### config.mk
export PLATFORM = ihp-sg13g2
export DESIGN_NAME = plb_adc
export DESIGN_NICKNAME = d
export VERILOG_FILES = /design/src/rtl/plb_adc.sv
export SDC_FILE = /design/constraint.sdc
export NUM_CORES = 1
export LEC_CHECK = 0
export ABC_AREA = 1
export BUFFER_PORTS_ARGS = -buffer_cell sg13g2_buf_2
export CAP_MARGIN = 20
export CORE_AREA = 24 24 226 229
export DETAILED_ROUTE_END_ITERATION = 10
export DIE_AREA = 0 0 250 253
export PLACE_DENSITY = 0.77
export SETUP_SLACK_MARGIN = 0.5
export SYNTH_ARGS = -nofsm -noshare
export SYNTH_HDL_FRONTEND = slang
export SYNTH_SLANG_ARGS = --single-unit
### constraint.sdc
create_clock -name sys_clk_pin -period 1.2 [get_ports sys_clk_pin]
set_input_delay 0.24 -clock sys_clk_pin [delete_from_list [all_inputs] [get_ports sys_clk_pin]]
set_output_delay 0.24 -clock sys_clk_pin [all_outputs]
set_load 0.01 [all_outputs]
### src/rtl/plb_adc.sv
// -----------------------------------------------------------------------------
// plb_adc -- free-running parallel ADC front end with a 16 x 10-bit sample FIFO.
//
// Brings the ADC out of power-down and waits WARMUP_CYC cycles. It then
// generates S_ADC_Clk (one period every CLK_DIV cycles) and drops the first
// PIPE_LAT samples, which are still in the converter pipeline. After that,
// every captured sample is pushed into the FIFO.
//
// Optional build macro: PLB_ADC_AVG4_EN
//   Defined   : four consecutive RUN samples are summed into 12 bits.
//               Bits [11:2] of the sum are pushed as one word, and OTR is
//               ORed across the four samples.
//   Undefined : every RUN sample is pushed unmodified.
//
// Ports
//   sys_clk_pin   in   sole clock
//   sys_rst_pin   in   asynchronous active-low reset
//   S_Enable      in   1 = acquire; 0 = power down (FIFO contents kept)
//   S_ADC_Data    in   [0:9] ADC sample, bit 0 = MSB
//   S_ADC_OTR     in   ADC out-of-range flag
//   S_ADC_Clk     out  registered ADC conversion clock
//   S_PWRDN       out  1 = ADC powered down
//   Rd_Req        in   pop one word (ignored while empty)
//   Rd_Data       out  [0:9] popped word, held between pops
//   Rd_Valid      out  one-cycle pulse, Rd_Data updated
//   Fifo_Count    out  words held, 0..16
//   Fifo_Empty    out  Fifo_Count == 0
//   Overflow      out  sticky, a sample was dropped on a full FIFO
//   Otr_Seen      out  sticky, a pushed sample carried OTR = 1
//   Status_Clr    in   clears Overflow / Otr_Seen (a same-cycle set wins)
// -----------------------------------------------------------------------------
module plb_adc #(
   parameter int CLK_DIV    = 4,
   parameter int WARMUP_CYC = 64,
   parameter int PIPE_LAT   = 5
) (
   input  logic        sys_clk_pin,
   input  logic        sys_rst_pin,
   input  logic        S_Enable,
   input  logic [0:9]  S_ADC_Data,
   input  logic        S_ADC_OTR,
   output logic        S_ADC_Clk,
   output logic        S_PWRDN,
   input  logic        Rd_Req,
   output logic [0:9]  Rd_Data,
   output logic        Rd_Valid,
   output logic [4:0]  Fifo_Count,
   output logic        Fifo_Empty,
   output logic        Overflow,
   output logic        Otr_Seen,
   input  logic        Status_Clr
);

   localparam int DW = (CLK_DIV > 2) ? $clog2(CLK_DIV) : 1;
   localparam int WW = $clog2(WARMUP_CYC + 1);
   localparam int SW = $clog2(PIPE_LAT + 1) + 1;

   typedef enum logic [1:0] {OFF, WARMUP, SKIP, RUN} state_t;

   state_t          state, state_nxt;
   logic [WW-1:0]   warm_cnt;
   logic [DW-1:0]   div_cnt, div_nxt;
   logic [SW-1:0]   skip_cnt;
   logic            adc_clk_q;
   logic            acq, acq_nxt, cap_tick, run_tick;

   assign acq      = (state == SKIP) || (state == RUN);
   assign acq_nxt  = (state_nxt == SKIP) || (state_nxt == RUN);
   // Sample at the edge that closes the last divider slot; a cycle with
   // S_Enable low is already heading to OFF and takes no sample.
   assign cap_tick = acq && S_Enable && (div_cnt == DW'(CLK_DIV - 1));
   assign run_tick = cap_tick && (state == RUN);

   // ---- FSM: next state ----
   always_comb begin
      state_nxt = state;
      if (!S_Enable) begin
         state_nxt = OFF;
      end else begin
         case (state)
            OFF:     state_nxt = WARMUP;
            WARMUP:  if (warm_cnt == WW'(WARMUP_CYC - 1))
                        state_nxt = (PIPE_LAT == 0) ? RUN : SKIP;
            SKIP:    if (cap_tick && (skip_cnt == SW'(PIPE_LAT - 1)))
                        state_nxt = RUN;
            default: state_nxt = state;
         endcase
      end
   end

   // The divider restarts from 0 on entry to SKIP, so S_ADC_Clk rises on the
   // very edge that ends WARMUP.
   always_comb begin
      div_nxt = '0;
      if (acq && acq_nxt)
         div_nxt = (div_cnt == DW'(CLK_DIV - 1)) ? '0 : div_cnt + DW'(1);
   end

   // ---- FSM: outputs ----
   always_comb begin
      S_PWRDN   = (state == OFF);
      S_ADC_Clk = adc_clk_q;
   end

   // ---- FSM: state register and counters ----
   always_ff @(posedge sys_clk_pin or negedge sys_rst_pin) begin
      if (!sys_rst_pin) begin
         state     <= OFF;
         warm_cnt  <= '0;
         div_cnt   <= '0;
         skip_cnt  <= '0;
         adc_clk_q <= 1'b0;
      end else begin
         state     <= state_nxt;
         warm_cnt  <= (state == WARMUP) ? warm_cnt + WW'(1) : '0;
         div_cnt   <= div_nxt;
         adc_clk_q <= acq_nxt && (div_nxt < DW'(CLK_DIV / 2));
         if (state != SKIP)
            skip_cnt <= '0;
         else if (cap_tick)
            skip_cnt <= skip_cnt + SW'(1);
      end
   end

   // ---- stage p1: captured word waiting for its FIFO push ----
   logic        push_vld_p1;
   logic [0:9]  cap_word_p1;
   logic        cap_otr_p1;

`ifdef PLB_ADC_AVG4_EN
   logic [11:0] avg_acc;
   logic [11:0] avg_sum;
   logic [1:0]  avg_cnt;
   logic        avg_otr;

   assign avg_sum = avg_acc + {2'b00, S_ADC_Data};

   always_ff @(posedge sys_clk_pin or negedge sys_rst_pin) begin
      if (!sys_rst_pin) begin
         push_vld_p1 <= 1'b0;
         avg_cnt     <= '0;
         avg_acc     <= '0;
         avg_otr     <= 1'b0;
      end else begin
         push_vld_p1 <= 1'b0;
         if (state != RUN) begin
            avg_cnt <= '0;
            avg_acc <= '0;
            avg_otr <= 1'b0;
         end else if (run_tick) begin
            if (avg_cnt == 2'd3) begin
               push_vld_p1 <= 1'b1;
               cap_word_p1 <= avg_sum[11:2];
               cap_otr_p1  <= avg_otr | S_ADC_OTR;
               avg_cnt     <= '0;
               avg_acc     <= '0;
               avg_otr     <= 1'b0;
            end else begin
               avg_cnt <= avg_cnt + 2'd1;
               avg_acc <= avg_sum;
               avg_otr <= avg_otr | S_ADC_OTR;
            end
         end
      end
   end
`else
   always_ff @(posedge sys_clk_pin or negedge sys_rst_pin) begin
      if (!sys_rst_pin)
         push_vld_p1 <= 1'b0;
      else
         push_vld_p1 <= run_tick;
   end

   always_ff @(posedge sys_clk_pin) begin
      if (cap_tick) begin
         cap_word_p1 <= S_ADC_Data;
         cap_otr_p1  <= S_ADC_OTR;
      end
   end
`endif

   // ---- stage p2: FIFO storage and read port ----
   logic [0:9] mem [16];
   logic [3:0] wr_ptr, rd_ptr;
   logic       pop, full, wr_en;

   assign pop        = Rd_Req && (Fifo_Count != 5'd0);
   assign full       = (Fifo_Count == 5'd16);
   // A pop in the same cycle frees the slot, so a full FIFO still accepts.
   assign wr_en      = push_vld_p1 && (!full || pop);
   assign Fifo_Empty = (Fifo_Count == 5'd0);

   always_ff @(posedge sys_clk_pin) begin
      if (wr_en)
         mem[wr_ptr] <= cap_word_p1;
   end

   always_ff @(posedge sys_clk_pin or negedge sys_rst_pin) begin
      if (!sys_rst_pin) begin
         wr_ptr     <= '0;
         rd_ptr     <= '0;
         Fifo_Count <= '0;
         Rd_Data    <= '0;
         Rd_Valid   <= 1'b0;
         Overflow   <= 1'b0;
         Otr_Seen   <= 1'b0;
      end else begin
         Rd_Valid <= pop;
         if (wr_en)
            wr_ptr <= wr_ptr + 4'd1;
         if (pop) begin
            rd_ptr  <= rd_ptr + 4'd1;
            Rd_Data <= mem[rd_ptr];
         end
         case ({wr_en, pop})
            2'b10:   Fifo_Count <= Fifo_Count + 5'd1;
            2'b01:   Fifo_Count <= Fifo_Count - 5'd1;
            default: Fifo_Count <= Fifo_Count;
         endcase
         Overflow <= (push_vld_p1 && full && !pop) || (Overflow && !Status_Clr);
         Otr_Seen <= (wr_en && cap_otr_p1) || (Otr_Seen && !Status_Clr);
      end
   end

endmodule

==> results of run 1 <==
logic make-up (layout without fill, tap and decap cells):
| group | Yosys count | count (layout) |
|---|---|---|
| other cells | 1 | 171 |
| flops | 214 | 214 |
| compound gates | 286 | 286 |
| buf+inv | 131 | 420 |
| mux | 1 | 1 |
| simple gates | 420 | 420 |
| xor+xnor | 9 | 9 |
through the flow:
step           setup WS, ps  TNS, ps  cells  total power [uW]  instance area [sq um]
2_1_floorplan          65.8        0   1232             12700                  19700
5_1_grt                -242   -23380   1521             23100                  25800
3_5_place_dp          -61.1    -1590   1355             14200                  20700
6_report               -178    -9990   1521             22500                  25800
3_3_place_gp          -54.7     -667   1355             14100                  20700
4_1_cts               -6.88    -27.6   1470             21100                  24300
synthesized netlist by cell type:
master    instances  area (sq um)
nor3_1            8          72.6
a21o_1           10           127
buf_2            11          99.8
nand2b_1         56           508
dfrbpq_1        214         10500
a221oi_1          8           116
nand2_1         182          1320
a21oi_1          44           399
buf_1            33           240
xor2_1            1          14.5
nand3_1          74           671
buf_8             6           142
a21oi_2           3          43.5
nand4_1           1          10.9
xnor2_1           8           116
buf_4            27           392
mux2_1            1          18.1
o21ai_1         205          1860
a22oi_1          16           174
tiehi             1          7.26
nor2_1           38           276
inv_1            49           267
nand2_2          46           501
nor2_2            4          43.5
nor2b_1           6          54.4
nor3_2            5          81.6
inv_4             1          10.9
inv_2             4          29.0
layout by cell type, fill, tap and decap left out, types with 8 or more instances in the layout:
cell and instances:
o21ai_1 205, dfrbpq_1 191, tiehi 171, nand2_2 138, buf_1 120, buf_8 102
nand2_1 90, buf_2 80, nand3_1 74, nand2b_1 56, buf_16 55, inv_1 34
a21oi_2 25, dfrbpq_2 23, nor2_2 23, a21oi_1 22, nor2_1 19, a22oi_1 16
nor3_2 13, inv_2 11, a21o_1 9, a221oi_1 8, xnor2_1 8, buf_4 8
what timing repair did:
item                                    4_1_cts  5_1_grt
setup buffers                                81       51
resized for setup                           224      148
endpoints found under the setup margin      233      235
hold buffers                                  0        0
pin swaps                                    65       39
registers in the layout (all words and copies together) (netlist names), 4 cells and up:
name,cells
rd_ptr,4
wr_ptr,4
warm_cnt,7
skip_cnt,4
cap_word_p1,10
Fifo_Count,5
mem,160
Rd_Data,10
worst max path at each step:
stage / startpoint / endpoint / slack, ps / depth (start not counted)
after detailed placement: Rd_Req / mem[0][6]$_DFFE_PP_ / -60 / 8
after CTS: Fifo_Count[1]$_DFFE_PN0P_ / mem[15][6]$_DFFE_PP_ / -7 / 10
after global routing: Fifo_Count[0]$_DFFE_PN0P_ / mem[5][1]$_DFFE_PP_ / -240 / 12
after global placement: Rd_Req / mem[1][8]$_DFFE_PP_ / -50 / 9
final: rd_ptr[1]$_DFFE_PN0P_ / rd_ptr[3]$_DFFE_PN0P_ / -180 / 12
after floorplan: Fifo_Count[0]$_DFFE_PN0P_ / mem[3][8]$_DFFE_PP_ / 70 / 10
where the power goes:
part / switching (uW) / internal [uW]
Combinational: 3280 / 3100
Sequential: 215 / 10100
Clock: 2160 / 3680
final cells by class:
| type | instances | area (sq um) |
|---|---|---|
| repair buffers | 332 | 5230 |
| inverters | 54 | 405 |
| fillers | 1741 | 14600 |
| multi-input cells | 716 | 7010 |
| clock buffers | 33 | 1390 |
| clock inverters | 1 | 7.26 |
| flip-flops and latches | 214 | 10500 |
| tie cells | 171 | 1240 |
worst max-delay path: cells and delay by family (launching register included):
kind / cells / cell delay, ps
XOR/XNOR: 1 / 150
AND/OR/NAND/NOR: 2 / 240
buffers and inverters: 9 / 630
flip-flops: 1 / 220
metal layers:
layer / vias up / GRT usage [%] / share of wire (%)
Metal1: 4468 / - / -
Metal2: 4727 / 22.8 / 51
Metal3: 780 / 11.7 / 35
Metal4: 23 / 0.783 / 13
Metal5: - / 0 / 0.30
==> flow_summary.toml, run 1 <==
[timing]
drv_fanout = 0
holdWs_ps = 99.3
rsz0062_at_grt = "yes"
slew_headroom_pct = 86.6
fmax_ghz = 0.726
finalCriticalPeriod_ps = 1380
slew_violations = 0
worst_slew_pin_slew_ps = 335
skew_ps = 9.59
setup_viol = 171
setup_slack_ps = -178
hold_viol = 0
finalCritPeriodShare_pct = 115

[min_path]
hold_end = "cap_word_p1[7]$_DFFE_PP_"
hold_path.class = "in2reg"
min_path_cells = 3
worstHoldStart = "S_ADC_Data[7]"

[power]
leakagePower_uw = 1.17
ir_drop_v = 0.0120
power_density_nw_per_um2 = 873

[clock_network]
path_clk_slew_ps = 30
cts_tree = "built"
clock-sinks = 214
cts_buffers = 32
cts_root_buf = "buf_8"
ctsHtreeMaxLevel = 2
clock_latency_ps = 310
clockBufferDepth = 3

[setup_path]
r2r_slack_ps = -180
crit_path_frequent_cell = "buf_1"
worstPathArrival_ps = 1540
worstSetupPathType = "reg2reg"
r2r_end = "rd_ptr[3]$_DFFE_PN0P_"
r2r_start = "rd_ptr[1]$_DFFE_PN0P_"
reg2reg_depth = 12
crit_required_ps = 1360
crit_chain = "nand2_2, buf_1, buf_1, buf_1, buf_1, buf_1, buf_1, buf_2, buf_1, buf_2, nor3_2, xnor2_1"
cp-start-kind = "register"
crit_path_end_kind = "register"
crit_path_top_delay_cell = "dfrbpq_2"
worstPathMaxFanout = 3
cp_slowest_stage_delay_ps = 220

[synth]
avgSynthCellArea_sq_um = 17.0
synthesis.area_sq_um = 18100
synth_comb_area_leader = "simple AND/OR/NAND/NOR gates"
synthMuxAreaShare_pct = 0.100
ys_ff_latch = 214
synth_compound_area_share_pct = 15.0
synth_cell_types = 28
yosys.area_share.simple_pct = 19.6
synth-xor-area-share_pct = 0.723
syn_inst = 1062
yosysSeqAreaShare_pct = 58.0
yosys_warnings = 1

[routing]
wl_metal2_mm = 25.8
final_antenna_net_count = 0
wl_per_cell_um = 33.0
via_per_inst = 6.57
drt-total-wl_mm = 50.3
num_vias = 9998
drt_first_pass_iters = 4
drc = 0
drt_iter0_markers = 982
wl_metal4_mm = 6.50
wl_metal3_mm = 17.8

[die]
die_w_um = 250
core_area_sq_um = 40400
io_pins = 37
start_util_pct = 44.8
row_count = 53
dieArea_sq_um = 63300
die-height_um = 253
taps = 0

[job]
drv_cap = 0

[global_routing]
grt_pass1_wl_mm = 63.7
grt_pass1_vias = 8933
track_usage_pct = 8.53
overflow = 0
antenna_found_initial = 0
grt_max_degree = 9

[final_layout]
postLayoutCoreUtil_pct = 63.9
insertedDiodeCount = 0
nets = 1537
drive_gt1_share_pct = 32.4
area_delta_synth_final_pct = 42.7

[status]
violations = "setup timing"
outcome = "finished with violations"

[placed_design]
place.gp.congestion = 0.469
numPortBuffers = 36
hpwl_mm = 26.6
Power figures use the tool's default switching activity.
==> run 2, diff against run 1 <==
--- a/config.mk
+++ b/config.mk
@@ -12,6 +12,7 @@
 export DETAILED_ROUTE_END_ITERATION = 10
 export DIE_AREA = 0 0 250 253
 export PLACE_DENSITY = 0.77
+export REMOVE_ABC_BUFFERS = 1
 export SETUP_SLACK_MARGIN = 0.5
 export SYNTH_ARGS = -nofsm -noshare
 export SYNTH_HDL_FRONTEND = slang
==> run 2 against run 1 <==
Against the previous run: the flow still finishes with violations (setup timing); utilization grew 0.27 points; die area is the same; sequential cell count is the same; clock power is essentially flat; first-iteration DRC count shrank 19%; global-route usage shrank 0.77 points; register-to-register slack gained 60 ps; sequential power is essentially flat; critical endpoint is now mem[5][0]$_DFFE_PP_.
==> flow_summary.toml, run 2 (synthesis results as in run 1) <==
[status]
outcome = "finished with violations"
violations = "setup timing"

[timing]
worst_slew_pin_slew_ps = 312
slew_violations = 0
hold_viol = 0
drv_fanout = 0
skew_ps = 12.8
setup_viol = 171
slew_headroom_pct = 87.6
rsz0062_at_grt = "yes"
setup_slack_ps = -117
fmax_ghz = 0.759
finalCriticalPeriod_ps = 1320
finalCritPeriodShare_pct = 110

[routing]
num_vias = 9606
drc = 0
drt-total-wl_mm = 48.8
via_per_inst = 6.37
wl_per_cell_um = 32.3
final_antenna_net_count = 0
drt_iter0_markers = 797
drt_first_pass_iters = 5

[setup_path]
crit_required_ps = 1360
worstPathArrival_ps = 1480
crit_path_end_kind = "register"
worstSetupPathType = "reg2reg"
worstPathMaxFanout = 8
cp-start-kind = "register"

[clock_network]
cts_tree = "built"
clock_latency_ps = 310
cts_hold_buffers = 0
clock-sinks = 214
cts_root_buf = "buf_8"
path_clk_slew_ps = 30
ctsHtreeMaxLevel = 2
cts_buffers = 32
clockBufferDepth = 3

[final_layout]
mostFrequentLayoutCell = "o21ai_1"
final_cell_mix = "205 x o21ai_1, 195 x dfrbpq_1, 171 x tiehi"
nets = 1524
area_delta_synth_final_pct = 43.3
drive_gt1_share_pct = 30.4
n_fill_cell = 1714
largest_reg_flops = 160
top_register = "mem"
insertedDiodeCount = 0
design_area_sq_um = 25900
top_regs = "mem x160, Rd_Data x10, cap_word_p1 x10"

[power]
ir_drop_v = 0.0191
power_density_nw_per_um2 = 859
leakagePower_uw = 1.18

[die]
dieArea_sq_um = 63300
row_count = 53
taps = 0
start_util_pct = 44.8
core_area_sq_um = 40400
die-height_um = 253
die_w_um = 250
io_pins = 37

[job]
drv_cap = 0

[global_routing]
grt_pass1_wl_mm = 58.6
antenna_found_initial = 0
busiest_layer = "Metal2"
grt_util_metal4_pct = 0.162
use_metal3_pct = 12.4
track_usage_pct = 7.75
metal2_usage_pct = 19.0
overflow = 0
grt_max_degree = 9
grt_pass1_vias = 8526

[placed_design]
placed_area_sq_um = 20500
numPortBuffers = 36
place.gp.congestion = 0.482
hpwl_mm = 26.7
preCtsSetupSlack_ps = -178

[min_path]
hold_path.class = "in2reg"
run 2: cell count changes in the layout (fill, tap and decap cells not counted), sizes merged:
cell  before  now
buf      365  352
run 2: report_power, final:
| group | switching [uW] | internal, uW |
|---|---|---|
| registers | 228 | 10100 |
| logic | 3120 | 2990 |
| clock network | 2150 | 3680 |
run 2: repair_timing:
action,in CTS,in global routing
setup buffers,74,42
pin swaps,50,54
setup endpoints to repair,232,233
resized for setup,215,207
hold endpoints to repair,0,0
run 2: metrics by stage:
step	cells	power [uW]	utilization (%)	TNS, ps	hold slack, ps
2_1_floorplan	1155	12100	-	-18100	245
3_3_place_gp	1357	14000	50.7	-584	255
3_5_place_dp	1358	14000	50.7	-996	262
4_1_cts	1466	21200	59.3	0	80.0
5_1_grt	1508	22800	64.1	-18750	86.4
6_report	1508	22200	64.1	-8850	98.9
run 2: path summary, 6_finish.rpt:
| kind | startpoint | end | slack (ps) | depth (start not counted) |
|---|---|---|---|---|
| setup / recovery | Fifo_Count[0]$_DFFE_PN0P_ | mem[5][0]$_DFFE_PP_ | -120 | 10 |
| hold / removal | Status_Clr | Otr_Seen$_DFF_PN0_ | 100 | 2 |
| setup reg to reg | Fifo_Count[0]$_DFFE_PN0P_ | mem[5][0]$_DFFE_PP_ | -120 | 10 |
| hold reg to reg | div_cnt[0]$_DFF_PN0_ | div_cnt[0]$_DFF_PN0_ | 280 | 1 |
| max in group asynchronous | sys_rst_pin | Rd_Data[7]$_DFFE_PN0P_ | 640 | 2 |
| min in group asynchronous | sys_rst_pin | warm_cnt[6]$_DFF_PN0_ | 330 | 2 |
run 2: metal layers:
layer   up-vias  wire (um)
Metal5        -         74
Metal4       15       4700
Metal3      638      19000
Metal2     4498      25000
Metal1     4455          -
run 2: worst max-delay path, stage by stage, from the launching register on:
cell	delay [ps]
dfrbpq_2	200
nor2_2	50
nand2_2	40
nor3_2	50
nor2_2	110
inv_4	60
nor3_2	150
buf_2	140
nand2_2	140
buf_8	130
o21ai_1	90
run 2: final cells by class:
class                   instances  area [sq um]  share of cell area [%]
flip-flops and latches        214         10500                    40.6
multi-input cells             716          6920                    26.7
repair buffers                319          5460                    21.1
clock buffers                  33          1390                    5.36
tie cells                     171          1240                    4.79
inverters                      54           370                    1.43
clock inverters                 1          7.26                  0.0280
